### src/rtl/ahb_pkg.sv
// Shared AHB definitions for the master and its users.
//   - HTRANS / HRESP encodings
//   - master FSM state encoding
//   - peripheral address map
//   - helper to step an incrementing burst address
package ahb_pkg;

    typedef enum logic [1:0] {
        HTRANS_IDLE   = 2'b00,
        HTRANS_BUSY   = 2'b01,
        HTRANS_NONSEQ = 2'b10,
        HTRANS_SEQ    = 2'b11
    } htrans_t;

    typedef enum logic [1:0] {
        HRESP_OKAY  = 2'b00,
        HRESP_ERROR = 2'b01
    } hresp_t;

    typedef enum logic [1:0] {
        ST_IDLE      = 2'b00,
        ST_NONSEQ    = 2'b01,
        ST_SEQ       = 2'b10,
        ST_LAST_DATA = 2'b11
    } state_t;

    localparam logic [31:0] PERIPH0_BASE = 32'h8000_0000;
    localparam logic [31:0] PERIPH1_BASE = 32'h8400_0000;
    localparam logic [31:0] PERIPH2_BASE = 32'h8800_0000;
    localparam logic [31:0] PERIPH3_BASE = 32'h8C00_0000;

    localparam logic [31:0] BEAT_BYTES = 32'd4;

    // Word-incrementing burst address; wraps naturally at 2^32.
    function automatic logic [31:0] next_beat_addr(input logic [31:0] addr);
        return addr + BEAT_BYTES;
    endfunction

endpackage

### src/rtl/ahb_master.sv
// ahb_master: simple AHB-Lite burst master driven by a command interface.
//
// Ports
//   Hclk, Hresetn            clock, asynchronous active-low reset
//   cmd_valid/cmd_ready      command handshake (accepted when both high at an edge)
//   cmd_write, cmd_addr,     direction, word-aligned start address,
//   cmd_len                  beats minus one (1..4 beats, incrementing)
//   wdata_in, wdata_req      write data source; wdata_req pops one beat
//   Haddr, Htrans, Hwrite,   AHB address/control and write data
//   Hwdata
//   Hreadyout, Hresp, Hrdata AHB slave response
//   rd_data, rd_valid        read beat return (one-cycle strobe per beat)
//   err                      one-cycle pulse when a slave ERROR is seen
//   busy                     high from command acceptance to last data phase
module ahb_master
    import ahb_pkg::*;
(
    input  logic        Hclk,
    input  logic        Hresetn,
    input  logic        cmd_valid,
    output logic        cmd_ready,
    input  logic        cmd_write,
    input  logic [31:0] cmd_addr,
    input  logic [1:0]  cmd_len,
    input  logic [31:0] wdata_in,
    output logic        wdata_req,
    output logic [31:0] Haddr,
    output logic [1:0]  Htrans,
    output logic        Hwrite,
    output logic [31:0] Hwdata,
    input  logic        Hreadyout,
    input  logic [1:0]  Hresp,
    input  logic [31:0] Hrdata,
    output logic [31:0] rd_data,
    output logic        rd_valid,
    output logic        err,
    output logic        busy
);

    state_t      state_reg;
    state_t      state_next;
    htrans_t     htrans_c;

    logic [31:0] haddr_reg;
    logic        hwrite_reg;
    logic [31:0] hwdata_reg;
    logic [1:0]  beats_left_reg;

    // Data-phase tracker: one outstanding data phase behind the address phase.
    logic        dphase_valid_reg;
    logic        dphase_write_reg;
    logic        dphase_err_reg;   // ERROR already reported for this data phase

    logic [31:0] rd_data_reg;
    logic        rd_valid_reg;
    logic        err_reg;
    // Keeps cmd_ready low until the first edge after reset is released.
    logic        out_of_reset_reg;

    logic        addr_active;
    logic        err_now;
    logic        dphase_done;
    logic        addr_done;
    logic        cmd_ready_c;
    logic        accept;

    assign addr_active = (state_reg == ST_NONSEQ) || (state_reg == ST_SEQ);
    assign err_now     = dphase_valid_reg && (Hresp == HRESP_ERROR) && !dphase_err_reg;
    assign dphase_done = dphase_valid_reg && Hreadyout;
    // An ERROR cancels the address phase in flight so later beats never issue.
    assign addr_done   = addr_active && Hreadyout && !err_now;
    assign cmd_ready_c = (state_reg == ST_IDLE) && !dphase_valid_reg && out_of_reset_reg;
    assign accept      = cmd_valid && cmd_ready_c;

    assign cmd_ready = cmd_ready_c;
    assign wdata_req = addr_done && hwrite_reg;
    assign busy      = (state_reg != ST_IDLE);
    assign Htrans    = htrans_c;
    assign Haddr     = haddr_reg;
    assign Hwrite    = hwrite_reg;
    assign Hwdata    = hwdata_reg;
    assign rd_data   = rd_data_reg;
    assign rd_valid  = rd_valid_reg;
    assign err       = err_reg;

    always_ff @(posedge Hclk or negedge Hresetn) begin
        if (!Hresetn) begin
            state_reg <= ST_IDLE;
        end else begin
            state_reg <= state_next;
        end
    end

    always_comb begin
        state_next = state_reg;
        htrans_c   = HTRANS_IDLE;
        case (state_reg)
            ST_IDLE: begin
                if (accept) begin
                    state_next = ST_NONSEQ;
                end
            end
            ST_NONSEQ, ST_SEQ: begin
                htrans_c = (state_reg == ST_NONSEQ) ? HTRANS_NONSEQ : HTRANS_SEQ;
                if (err_now) begin
                    // Abort: only the erroring data phase is left to finish.
                    state_next = Hreadyout ? ST_IDLE : ST_LAST_DATA;
                end else if (Hreadyout) begin
                    state_next = (beats_left_reg == 2'd0) ? ST_LAST_DATA : ST_SEQ;
                end
            end
            ST_LAST_DATA: begin
                if (Hreadyout) begin
                    state_next = ST_IDLE;
                end
            end
            default: state_next = ST_IDLE;
        endcase
    end

    always_ff @(posedge Hclk or negedge Hresetn) begin
        if (!Hresetn) begin
            haddr_reg        <= 32'd0;
            hwrite_reg       <= 1'b0;
            hwdata_reg       <= 32'd0;
            beats_left_reg   <= 2'd0;
            dphase_valid_reg <= 1'b0;
            dphase_write_reg <= 1'b0;
            dphase_err_reg   <= 1'b0;
            rd_data_reg      <= 32'd0;
            rd_valid_reg     <= 1'b0;
            err_reg          <= 1'b0;
            out_of_reset_reg <= 1'b0;
        end else begin
            out_of_reset_reg <= 1'b1;
            err_reg          <= err_now;
            rd_valid_reg     <= 1'b0;

            if (accept) begin
                haddr_reg      <= cmd_addr;
                hwrite_reg     <= cmd_write;
                beats_left_reg <= cmd_len;
            end else if (addr_done && (beats_left_reg != 2'd0)) begin
                haddr_reg      <= next_beat_addr(haddr_reg);
                beats_left_reg <= beats_left_reg - 2'd1;
            end

            if (dphase_done && !dphase_write_reg && !dphase_err_reg
                && (Hresp == HRESP_OKAY)) begin
                rd_data_reg  <= Hrdata;
                rd_valid_reg <= 1'b1;
            end

            if (addr_done) begin
                dphase_valid_reg <= 1'b1;
                dphase_write_reg <= hwrite_reg;
                dphase_err_reg   <= 1'b0;
                if (hwrite_reg) begin
                    hwdata_reg <= wdata_in;
                end
            end else if (dphase_done) begin
                dphase_valid_reg <= 1'b0;
                dphase_err_reg   <= 1'b0;
            end else if (err_now) begin
                dphase_err_reg <= 1'b1;
            end
        end
    end

endmodule

### config.mk
export PLATFORM = ihp-sg13g2
export DESIGN_NAME = ahb_master
export DESIGN_NICKNAME = d
export VERILOG_FILES = /design/src/rtl/ahb_pkg.sv /design/src/rtl/ahb_master.sv
export SDC_FILE = /design/constraint.sdc
export NUM_CORES = 1
export LEC_CHECK = 0
export ABC_AREA = 0
export BUFFER_PORTS_ARGS = -buffer_cell sg13g2_buf_2
export CAP_MARGIN = 5
export CORE_MARGIN = 20
export CORE_UTILIZATION = 37
export CTS_BUF_LIST = sg13g2_buf_2 sg13g2_buf_4 sg13g2_buf_8
export DETAILED_ROUTE_END_ITERATION = 7
export PLACE_DENSITY_LB_ADDON = 0.05
export SETUP_SLACK_MARGIN = 0.1
export SLEW_MARGIN = 20
export SYNTH_ARGS = -nofsm -noshare
export SYNTH_HDL_FRONTEND = slang
export SYNTH_SLANG_ARGS = --single-unit
export TNS_END_PERCENT = 100
### constraint.sdc
create_clock -name Hclk -period 1.07 [get_ports Hclk]
set_input_delay 0.214 -clock Hclk [delete_from_list [all_inputs] [get_ports Hclk]]
set_output_delay 0.214 -clock Hclk [all_outputs]
set_load 0.05 [all_outputs]
======== After elaboration in Yosys (flattened, before gate mapping) ========
Cells that the tools add are included.
Widths: inputs -> output; s select.
operators by class
  add/subtract/negate cells ............... 2
  reductions and logical operators ........ 29
  eq/ne operators ......................... 7
  mux-type cells .......................... 19
operators with widths
  kind                   number
  $mux 32                2
  $add 32x3->32 const B  1
  $mux 2                 8
  $logic_and 1x1->1      13
  $mux 1                 8
  $reduce_bool 2->1      4
  $logic_not 2->1        3
  $pmux 2 s3             1
  $eq 2x1->1 const B     2
  $eq 2x2->1 const B     2
  $logic_not 1->1        4
  $ne 2x2->1 const B     2
  $ne 3x3->1 const B     1
  $reduce_and 3->1       1
  $reduce_bool 3->1      1
  $reduce_and 2->1       1
  $reduce_or 2->1        1
  $sub 2x1->2 const B    1
  $logic_or 1x1->1       1
word-level totals
  bits of input ports ..................... 105
  word-level logic and storage cells ...... 69
  register bits ........................... 107

======== Depth between registers and ports, before layout ========
Gate-level depths: netlist of run 1.
  depth after elaboration ................. 8
  mapped depth ............................ 7
  gate-level depth less buffers ........... 6

======== Worst setup path before layout of run 1 ========
No wires, ideal clock.
  kind .................................... register to register
  start ................................... register state_reg[0]
  end ..................................... register haddr_reg[23], in the netlist Haddr[23]
  required time ........................... 0.942 ns
  clock period less this slack ............ 1.717 ns
  setup slack ............................. -0.647 ns
  stages on the path, launching flop included .. 8
  arrival ................................. 1.589 ns
  cell sequence ........................... dfrbpq_1 > or2_1 > nor3_1 > and2_1 > buf_4 > buf_2 > nand2_1 > o21ai_1
between the ends
  elaborated cells on any way between the ends .. 12
  classes of those cells .................. 2 x eq/ne; 1 x mux; 9 x reduce/logical
RTL lines
  what                                          RTL line           source
  from (decl)                                   ahb_master.sv:40   state_t state_reg;
  from (signal assigned)                        ahb_master.sv:90   state_reg <= state_next;
  $logic_not 2->1 *                             ahb_master.sv:72   assign cmd_ready_c = (state_reg == ST_IDLE) && !dphase_valid_reg && out_of_reset_reg;
  $logic_and 1x1->1 * (2 in a row)              ahb_master.sv:72
  via cmd_ready                                 ahb_master.sv:21   output logic cmd_ready,
  $logic_and 1x1->1 *                           ahb_master.sv:73   assign accept = cmd_valid && cmd_ready_c;
  $mux 32 or $reduce_bool 2->1 (tied branches)  n/a
  to (signal assigned)                          ahb_master.sv:140  haddr_reg <= cmd_addr;
  to (signal assigned)                          ahb_master.sv:144  haddr_reg <= next_beat_addr(haddr_reg);
  to (decl)                                     ahb_master.sv:44   logic [31:0] haddr_reg;
Mark *: on every way through the listed nets, which the timed path passes. The rest lies on a longest branch.
A chain may end at the register's enable or synchronous reset.

======== Worst setup path in the final report of run 1 ========
  start ................................... register state_reg[0]
  end ..................................... register haddr_reg[20], in the netlist Haddr[20]
between the ends
  longest elaborated chain between the ends .. 6
  elaborated cells on any way between the ends .. 12
  classes of those cells .................. 2 x eq/ne; 1 x mux; 9 x reduce/logical
ends and longest elaborated chain
  what                                      RTL line           source
  $eq 2x1->1 or $eq 2x2->1 (tied branches)  ahb_master.sv:67   assign addr_active = (state_reg == ST_NONSEQ) || (state_reg == ST_SEQ);
  $logic_or 1x1->1                          ahb_master.sv:67
  $logic_and 1x1->1 (2 in a row)            ahb_master.sv:71   assign addr_done = addr_active && Hreadyout && !err_now;
  $logic_and 1x1->1                         ahb_master.sv:143  end else if (addr_done && (beats_left_reg != 2'd0)) begin
  $reduce_bool 2->1 (no line)               n/a
Parallel ways exist; a longest one is shown, timed or not.

==> metrics.csv, run 1 <==
stage,metric,value,unit
outcome,status,"finished, violations left",
outcome,failing checks,"max-fanout violations, negative setup slack",
routing,Metal3 wire length,9560,µm
worst_setup_path,CP required,1170,ps
routing,WL Metal4,195,µm
placement,Post-DP HPWL,17500,µm
clocking,Sink Count,107,
run,max_cap viols,0,
finish,layout cell share with drive strength beyond 1,44.8,%
finish,"commonest non-fill, non-tap cell in the layout",buf_2,
worst_setup_path,"Slowest-stage cell, CP",dfrbpq_2,
routing,Routed Antenna Nets,0,
timing,setup ws final,-207,ps
synthesis,Most used DFF post-synth,dfrbpq_1,
worst_setup_path,crit start category,flop,
synthesis,Mapped Cells,393,
clocking,CTS tree,done,
worst_setup_path,crit-path cells,buf_1 -> nand2b_1 -> a221oi_1 -> buf_4 -> buf_8 -> nand4_1 -> xor2_1 -> o21ai_1,
power_and_ir_drop,Peak VDD IR,18.1,mV
finish,nets@finish,848,
finish,most frequent cells in the layout,"227 x buf_2, 96 x dfrbpq_1, 82 x buf_1",
routing,topmost layer with routed signal wires,Metal5,
clocking,CTS Buffer Depth,2,
global_routing,total track usage,7.57,%
global_routing,first-pass GRT wire length,31800,µm
placement,dpl cells,694,
global_routing,vias in the first global route,4466,
die,DIE HEIGHT,194,µm
finish,# diodes,0,
timing,minimum clock period,1280,ps
routing,detailed-route DRC error count,0,
synthesis,post-synthesis cell area,0.00881,mm²
synthesis,Synth Area per Inst,22.4,µm²
synthesis,"area leader, netlist",dfrbpq_1,
routing,DR WL/cell,28.7,µm
worst_hold_path,HP Class,in2reg,
timing,final setup fails,66,
worst_setup_path,max incr delay on CP,200,ps
clocking,Root Buffer,buf_8,
power_and_ir_drop,Leak,739,nW
timing,worst slew pin tran,256,ps
die,site row count,40,
clocking,H-tree depth,4,
worst_setup_path,Critical Path AT,1380,ps
global_routing,initial antenna violation count,0,
worst_setup_path,Worst Path Buf+Inv,3,
synthesis,register area share after synthesis,59.5,%
timing,"Hold Violations, Final",0,
routing,First-pass DRT Iterations,4,
synthesis,"top cells by area, synth","dfrbpq_1 59%, mux2_1 14%, o21ai_1 3.9%",
worst_setup_path,Crit. End Element,flop,
die,die area,0.0378,mm²
timing,clk_skew,4.26,ps
worst_setup_path,Setup Crit Path Kind,reg2reg,
routing,via/cell ratio,5.25,
placement,routability congestion estimate,0.549,
synthesis,"FF+latch count, synth",107,
placement,placed cell areas,0.0117,mm²
timing,max-slew violation count,0,
die,Initial Util,37.8,%
die,Well Taps,0,
die,core box area,0.0233,mm²
routing,final WL,21700,µm
synthesis,top cell type's share of synthesized area,59.5,%
timing,Tcrit/Tclk final,119,%
timing,fmax,0.783,GHz
global_routing,largest net degree at the start of global routing,17,
clocking,CTS buffer count,17,
clocking,Clock transition at path regs,30,ps
routing,via count,3961,
synthesis,Synth Warn #,1,
finish,utilization after layout,56.0,%
routing,DRT iter0 DRCs,98,
finish,Finished Cell Area,0.0131,mm²
clocking,clock latency on the worst-skew pair,240,ps
power_and_ir_drop,total power,19.4,mW
timing,RSZ-0062 raised after global routing,yes,
timing,max-fanout violation count,1,
finish,Area growth syn-to-layout,48.1,%
worst_setup_path,CP Max Fanout,6,
timing,Hold Slack,136,ps
die,IO Pins,209,
routing,wire length on Metal2,11900,µm
synthesis,Unique masters post-synth,29,
placement,IO Port Bufs,208,
clocking,hold buffers post-CTS,0,
finish,Non-Filler Instances,755,
worst_setup_path,CP top delay family,buffers and inverters,
die,Horiz. Die Dim,194,µm
global_routing,gr ovfl total,0,
timing,max_slew headroom,89.8,%
power_and_ir_drop,PD cells,1490,mW/mm²
synthesis,Syn Nets,498,
-- worst min-delay path, delay by kind of cell --
kind,cells,cell delay (ps)
and+or+nand+nor,1,30
buffers and inverters,1,60
AOI/OAI and AO/OA,1,40
-- synth_stat cells (8+ instances only) --
cell / count
nand2_1: 40
xor2_1: 19
o21ai_1: 38
nand3_1: 11
nand4_1: 16
inv_1: 8
and2_1: 9
dfrbpq_1: 107
buf_2: 9
mux2_1: 69
nor4_2: 9
xnor2_1: 12
-- power by group --
group / switching, mW / internal (mW) / total (mW)
Combinational: 5.04 / 3.45 / 8.49
Clock: 0.985 / 1.33 / 2.32
Sequential: 0.583 / 8.02 / 8.60
-- worst paths after layout --
path,from,endpoint,slack [ps],cells past startpoint
worst max-delay path,state_reg[0]$_DFFE_PN0P_,Haddr[20]$_DFFE_PN0P_,-210,8
worst min-delay path,cmd_addr[28],Haddr[28]$_DFFE_PN0P_,140,3
max in group asynchronous,Hresetn,Haddr[0]$_DFFE_PN0P_,250,5
worst max register to register,state_reg[0]$_DFFE_PN0P_,Haddr[20]$_DFFE_PN0P_,-210,8
worst min register to register,rd_data[25]$_DFFE_PN0P_,rd_data[25]$_DFFE_PN0P_,320,1
min in group asynchronous,Hresetn,Hwdata[27]$_DFFE_PN0P_,240,1
-- cells by family (layout without fill, tap and decap cells) --
family / count (synthesis) / after routing / share of synthesized area [%]
xor gates and xnor gates: 31 / 31 / 5.11
and+or+nand+nor: 108 / 108 / 12.4
muxes: 69 / 69 / 14.2
AOI/OAI and AO/OA: 45 / 45 / 4.82
DFF: 107 / 107 / 59.5
other: 1 / 1 / 0.0823
buffers and inverters: 32 / 394 / 3.97
-- timing repair --
item,in CTS,in global routing
pin swaps,37,22
gates cloned,0,0
setup endpoints to repair,104,119
setup buffers,23,7
resized for setup,38,50
-- per-stage QoR --
step	setup WS, ps	setup TNS, ps
floorplan	-245	-8700
global placement	-190	-8830
detailed placement	-232	-9990
CTS	-213	-10650
global route	-323	-14200
finish	-207	-7950
-- layer usage --
| metal | global-route usage (%) | up-vias |
|---|---|---|
| Metal5 | 0 | - |
| Metal4 | 0 | 2 |
| Metal1 | - | 2182 |
| Metal3 | 12.1 | 30 |
| Metal2 | 18.9 | 1747 |
-- final cells by class --
class                           instances  area [µm²]
Fill cell                            1304       10200
Sequential cell                       107        5260
Timing Repair Buffer                  355        3940
Multi-Input combinational cell        253        3280
Clock buffer                           26         483
Inverter                                8        50.8
Clock inverter                          5        27.2
Tie cell                                1        7.26
(Power assumes the default switching activity.)
==> run 2: changes to the inputs <==
--- a/config.mk
+++ b/config.mk
@@ -6,12 +6,12 @@
 export NUM_CORES = 1
 export LEC_CHECK = 0
 export ABC_AREA = 0
-export BUFFER_PORTS_ARGS = -buffer_cell sg13g2_buf_2
 export CAP_MARGIN = 5
 export CORE_MARGIN = 20
 export CORE_UTILIZATION = 37
 export CTS_BUF_LIST = sg13g2_buf_2 sg13g2_buf_4 sg13g2_buf_8
 export DETAILED_ROUTE_END_ITERATION = 7
+export DONT_BUFFER_PORTS = 1
 export PLACE_DENSITY_LB_ADDON = 0.05
 export SETUP_SLACK_MARGIN = 0.1
 export SLEW_MARGIN = 20
==> run 2 against run 1 <==
Compared with the run above:
- the run still ends with max-fanout violations, negative setup slack unresolved
- sequential power grew 26%
- first-iteration DRC count increased by 69%
- register-to-register slack is essentially flat
- non-clock buffer count down 222
- hold slack got worse by 74 ps
- combinational power decreased by 41%
- critical path type unchanged
- critical endpoint is now Haddr[30]$_DFFE_PN0P_
- largest cell class unchanged
==> metrics.csv, run 2 (same netlist as run 1, synthesis figures left out) <==
stage,metric,value,unit
run,max_cap viols,0,
finish,most frequent cells in the layout,"96 x dfrbpq_1, 69 x mux2_1, 64 x buf_1",
routing,final WL,20200,µm
clocking,CTS buffer count,17,
timing,setup ws final,-200,ps
global_routing,vias in the first global route,3552,
clocking,CTS Buffer Depth,2,
die,core box area,0.0233,mm²
worst_setup_path,crit start category,flop,
finish,layout cell share with drive strength beyond 1,25.3,%
die,DIE HEIGHT,194,µm
placement,routability congestion estimate,0.553,
routing,Routed Antenna Nets,0,
timing,max-fanout violation count,1,
finish,fill count,1327,
worst_hold_path,HP Class,in2reg,
worst_setup_path,Critical Path AT,1380,ps
routing,via/cell ratio,6.25,
timing,Hold Slack,62.0,ps
die,Well Taps,0,
worst_setup_path,CP Max Fanout,8,
global_routing,first-pass GRT wire length,28100,µm
die,die area,0.0378,mm²
finish,Finished Cell Area,0.0112,mm²
worst_setup_path,CP required,1180,ps
routing,Metal3 wire length,9210,µm
timing,RSZ-0062 raised after global routing,yes,
routing,First-pass DRT Iterations,4,
global_routing,gr ovfl total,0,
timing,minimum clock period,1270,ps
finish,Area growth syn-to-layout,26.8,%
finish,nets@finish,626,
worst_setup_path,max incr delay on CP,220,ps
die,Horiz. Die Dim,194,µm
routing,detailed-route DRC error count,0,
routing,via count,3336,
timing,fmax,0.787,GHz
placement,dpl cells,473,
global_routing,largest net degree at the start of global routing,108,
clocking,H-tree depth,4,
timing,"Hold Violations, Final",0,
placement,Post-DP HPWL,15300,µm
finish,utilization after layout,48.0,%
clocking,Sink Count,107,
die,site row count,40,
routing,wire length on Metal2,10900,µm
power_and_ir_drop,PD cells,1620,mW/mm²
timing,max_slew headroom,87.2,%
finish,Non-Filler Instances,534,
die,IO Pins,209,
die,Initial Util,37.8,%
worst_setup_path,crit-path cells,and4_2 -> nand4_1 -> buf_4 -> buf_1 -> nor4_2 -> xnor2_1 -> o21ai_1,
timing,final setup fails,71,
placement,placed cell areas,0.00966,mm²
routing,WL Metal4,106,µm
clocking,clock latency on the worst-skew pair,240,ps
clocking,Clock transition at path regs,40,ps
power_and_ir_drop,Peak VDD IR,21.6,mV
clocking,CTS tree,done,
routing,DR WL/cell,37.9,µm
global_routing,initial antenna violation count,0,
clocking,Root Buffer,buf_8,
timing,max-slew violation count,0,
finish,# diodes,0,
timing,worst slew pin tran,320,ps
timing,clk_skew,7.11,ps
placement,IO Port Bufs,0,
timing,Tcrit/Tclk final,119,%
outcome,failing checks,"max-fanout violations, negative setup slack",
worst_setup_path,"Slowest-stage cell, CP",and4_2,
worst_setup_path,Crit. End Element,flop,
worst_setup_path,Setup Crit Path Kind,reg2reg,
finish,"commonest non-fill, non-tap cell in the layout",dfrbpq_1,
routing,DRT iter0 DRCs,166,
outcome,status,"finished, violations left",
global_routing,total track usage,6.99,%
power_and_ir_drop,Leak,843,nW
run 2: cell type report:
type | instances | area [µm²] | area share (%)
sequential | 107 | 5260 | 47.1
multi-input combinational | 253 | 3280 | 29.3
timing repair buffer | 133 | 2030 | 18.1
clock buffer | 27 | 492 | 4.40
inverter | 8 | 85.3 | 0.763
clock inverter | 5 | 27.2 | 0.243
tie | 1 | 7.26 | 0.0649
run 2: path summary, 6_finish.rpt:
check                           slack, ps                      endpoint  cells past startpoint                          from
worst max register to register       -200         Haddr[30]$_DFFE_PN0P_                      7          Haddr[3]$_DFFE_PN0P_
worst min register to register        330  dphase_write_reg$_DFFE_PN0P_                      1  dphase_write_reg$_DFFE_PN0P_
max in group asynchronous             930       rd_data[14]$_DFFE_PN0P_                      0                       Hresetn
min in group asynchronous              80         Haddr[19]$_DFFE_PN0P_                      0                       Hresetn
worst max-delay path                 -200         Haddr[30]$_DFFE_PN0P_                      7          Haddr[3]$_DFFE_PN0P_
worst min-delay path                   60  dphase_valid_reg$_DFFE_PN0P_                      1                     Hreadyout
run 2: timing repair:
item	in CTS	in global routing
cloned	0	0
hold buffers	0	0
setup buffers	13	17
setup endpoints to repair	110	111
pin swaps	32	27
resized for setup	61	32
run 2: critical path, delay by kind of cell (launching register included):
kind / cells / cell delay (ps)
buffers and inverters: 2 / 210
AND/OR/NAND/NOR: 3 / 550
flip-flops: 1 / 180
XOR/XNOR: 1 / 100
AO/OA/AOI/OAI: 1 / 90
run 2: routing by layer:
layer | vias to the layer above | track usage [%] | part of all wire (%)
Metal3 | 25 | 11.3 | 46
Metal5 | - | 0 | 0
Metal1 | 1742 | - | -
Metal2 | 1569 | 17.2 | 54
Metal4 | 0 | 0 | 0.52
run 2: through the flow:
stage	total power [mW]	setup TNS [ps]	setup WS [ps]
finish	18.2	-7720	-200
floorplan	13.7	-8700	-245
global route	18.9	-14000	-259
CTS	18.0	-5180	-168
detailed placement	15.0	-7320	-328
global placement	15.0	-5150	-167
run 2: where the power goes:
part / internal, mW / switching, mW
sequential: 8.03 / 2.78
combinational: 2.46 / 2.51
clock: 1.35 / 1.02
total: 11.8 / 6.31
==> run 3: changes to the inputs <==
--- a/config.mk
+++ b/config.mk
@@ -9,9 +9,9 @@
 export CAP_MARGIN = 5
 export CORE_MARGIN = 20
 export CORE_UTILIZATION = 37
-export CTS_BUF_LIST = sg13g2_buf_2 sg13g2_buf_4 sg13g2_buf_8
 export DETAILED_ROUTE_END_ITERATION = 7
 export DONT_BUFFER_PORTS = 1
+export GPL_ROUTABILITY_DRIVEN = 0
 export PLACE_DENSITY_LB_ADDON = 0.05
 export SETUP_SLACK_MARGIN = 0.1
 export SLEW_MARGIN = 20
==> run 3 against run 2 <==
Compared with the run above:
- the flow still finishes with violations (max-fanout violations, negative setup slack)
- clock skew rose by 2.4 ps
- clock power increased by 50%
- via count increased by 3.5%
- final area up 7.7%
- combinational power up 7.4%
- global-route usage about the same
- sequential share of layout area down 3.4 points
- cell count increased by 4.9%
- sequential power is essentially flat
- critical path type unchanged
- highest routed layer unchanged
==> metrics.csv, run 3 (same netlist as run 1, synthesis figures left out) <==
stage,metric,value,unit
timing,worst slew pin tran,265,ps
routing,Routed Antenna Nets,0,
die,die area,0.0378,mm²
die,site row count,40,
worst_setup_path,WP depth,7,
worst_setup_path,crit start category,flop,
worst_setup_path,"Slowest-stage cell, CP",and4_2,
die,DIE HEIGHT,194,µm
die,Initial Util,37.8,%
timing,Tcrit/Tclk final,117,%
worst_setup_path,Setup Crit Path Kind,reg2reg,
global_routing,total track usage,6.99,%
clocking,Clock transition at path regs,30,ps
worst_setup_path,Worst R2R End,Haddr[30]$_DFFE_PN0P_,
global_routing,largest net degree at the start of global routing,108,
worst_setup_path,CP top delay family,simple AND/OR/NAND/NOR gates,
worst_setup_path,crit-path cells,and4_2 -> nand4_1 -> buf_4 -> buf_1 -> nor4_2 -> xnor2_1 -> o21ai_1,
power_and_ir_drop,sequential power share,54.9,%
worst_setup_path,Crit. End Element,flop,
outcome,failing checks,"max-fanout violations, negative setup slack",
routing,final WL,20600,µm
routing,Metal3 wire length,9220,µm
worst_setup_path,worst reg2reg path startpoint,Haddr[3]$_DFFE_PN0P_,
outcome,status,"finished, violations left",
routing,wire length on Metal2,11200,µm
routing,via count,3452,
routing,detailed-route DRC error count,0,
worst_setup_path,CP required,1250,ps
timing,final setup fails,73,
global_routing,initial antenna violation count,0,
clocking,CTS Buffer Depth,2,
placement,placed cell areas,0.00966,mm²
timing,RSZ-0062 raised after global routing,yes,
finish,Area growth syn-to-layout,36.6,%
finish,Finished Cell Area,0.0120,mm²
power_and_ir_drop,Net Sw Frac,33.2,%
power_and_ir_drop,Psw,6.55,mW
power_and_ir_drop,Leak,814,nW
worst_hold_path,Hold Path Sink,dphase_valid_reg$_DFFE_PN0P_,
die,Horiz. Die Dim,194,µm
timing,fmax,0.797,GHz
timing,Hold Slack,1.73,ps
placement,dpl cells,473,
timing,max-slew violation count,0,
timing,setup ws final,-185,ps
placement,"worst slack, placed",-328,ps
placement,Post-DP HPWL,15300,µm
clocking,CTS buffer count,17,
placement,IO Port Bufs,0,
global_routing,vias in the first global route,3630,
finish,utilization after layout,51.7,%
run,max_cap viols,0,
routing,via/cell ratio,6.16,
finish,Non-Filler Instances,560,
clocking,H-tree depth,4,
timing,clk_skew,9.47,ps
global_routing,first-pass GRT wire length,28200,µm
finish,nets@finish,652,
power_and_ir_drop,Int Pwr,13.2,mW
routing,DR WL/cell,36.7,µm
routing,First-pass DRT Iterations,4,
clocking,Sink Count,107,
power_and_ir_drop,combinational fraction of design power,27.1,%
clocking,CTS tree,done,
worst_setup_path,worst-case reg-to-reg path depth,7,
timing,max-fanout violation count,1,
timing,max_slew headroom,89.4,%
worst_setup_path,CP Max Fanout,8,
worst_setup_path,Worst Path Buf+Inv,2,
timing,minimum clock period,1250,ps
clocking,clock latency on the worst-skew pair,300,ps
finish,most frequent cells in the layout,"96 x dfrbpq_1, 69 x mux2_1, 59 x buf_1",
global_routing,gr ovfl total,0,
timing,"Hold Violations, Final",0,
power_and_ir_drop,PD cells,1640,mW/mm²
finish,"commonest non-fill, non-tap cell in the layout",dfrbpq_1,
worst_setup_path,max incr delay on CP,220,ps
die,IO Pins,209,
worst_setup_path,FF-to-FF setup slack,-180,ps
routing,WL Metal4,105,µm
finish,# diodes,0,
worst_hold_path,hold path cells,1,
finish,layout cell share with drive strength beyond 1,27.5,%
worst_setup_path,Critical Path AT,1440,ps
die,core box area,0.0233,mm²
routing,DRT iter0 DRCs,131,
power_and_ir_drop,Peak VDD IR,19.1,mV
worst_hold_path,HP Class,in2reg,
clocking,Root Buffer,buf_8,
die,Well Taps,0,
worst_hold_path,Hold Crit Start,Hreadyout,
power_and_ir_drop,clock share of power,18.0,%
[run 3: cell count changes in the layout (fill, tap and decap cells not counted), sizes merged]
cell and change:
dlygate4sd3 +21, buf +5
[run 3: repair_timing]
item / CTS / global route
pin swaps: 36 / 14
hold buffers: 10 / 11
endpoints found under the setup margin: 116 / 125
setup buffers: 17 / 18
hold endpoints to repair: 10 / 11
resized for setup: 77 / 57
[run 3: cell type report]
class                           count  area [µm²]
Multi-Input combinational cell    253        3310
Timing Repair Buffer              159        2530
Clock buffer                       27         822
Clock inverter                      5        27.2
Inverter                            8        85.3
Sequential cell                   107        5260
Tie cell                            1        7.26
Fill cell                        1248       11300
[run 3: worst max path at each step]
stage	startpoint	to	slack, ps
floorplan	state_reg[1]$_DFFE_PN0P_	Haddr[23]$_DFFE_PN0P_	-250
global placement	Haddr[5]$_DFFE_PN0P_	Haddr[31]$_DFFE_PN0P_	-170
detailed placement	state_reg[1]$_DFFE_PN0P_	Haddr[11]$_DFFE_PN0P_	-330
CTS	state_reg[0]$_DFFE_PN0P_	wdata_req	-200
global route	state_reg[0]$_DFFE_PN0P_	wdata_req	-250
finish	Haddr[3]$_DFFE_PN0P_	Haddr[30]$_DFFE_PN0P_	-180
[run 3: metrics by stage]
stage / TNS (ps) / power, mW
after floorplan: -8700 / 13.7
after CTS: -8250 / 19.3
after global routing: -13690 / 20.5
after global placement: -5150 / 15.0
after detailed placement: -7320 / 15.0
final: -8360 / 19.7
[run 3: layer usage]
| layer | part of all wire [%] | track usage (%) |
|---|---|---|
| Metal3 | 45 | 11.5 |
| Metal4 | 0.51 | 0 |
| Metal5 | 0 | 0 |
| Metal2 | 55 | 17.0 |
[run 3: worst reg2reg max path, stage by stage, from the launching register on]
cell and delay (ps):
dfrbpq_2 180, and4_2 220, nand4_1 130, buf_4 140, buf_1 80, nor4_2 180
xnor2_1 130, o21ai_1 70
[run 3: power by group through the flow]
| stage | registers (mW) | clock network, mW | logic [mW] |
|---|---|---|---|
| 2_1_floorplan | 11.6 | 0 | 2.06 |
| 3_5_place_dp | 10.9 | 0 | 4.08 |
| 4_1_cts | 10.9 | 3.64 | 4.77 |
| 6_report | 10.8 | 3.55 | 5.34 |
| 5_1_grt | 11.0 | 3.79 | 5.69 |
| 3_3_place_gp | 10.9 | 0 | 4.05 |
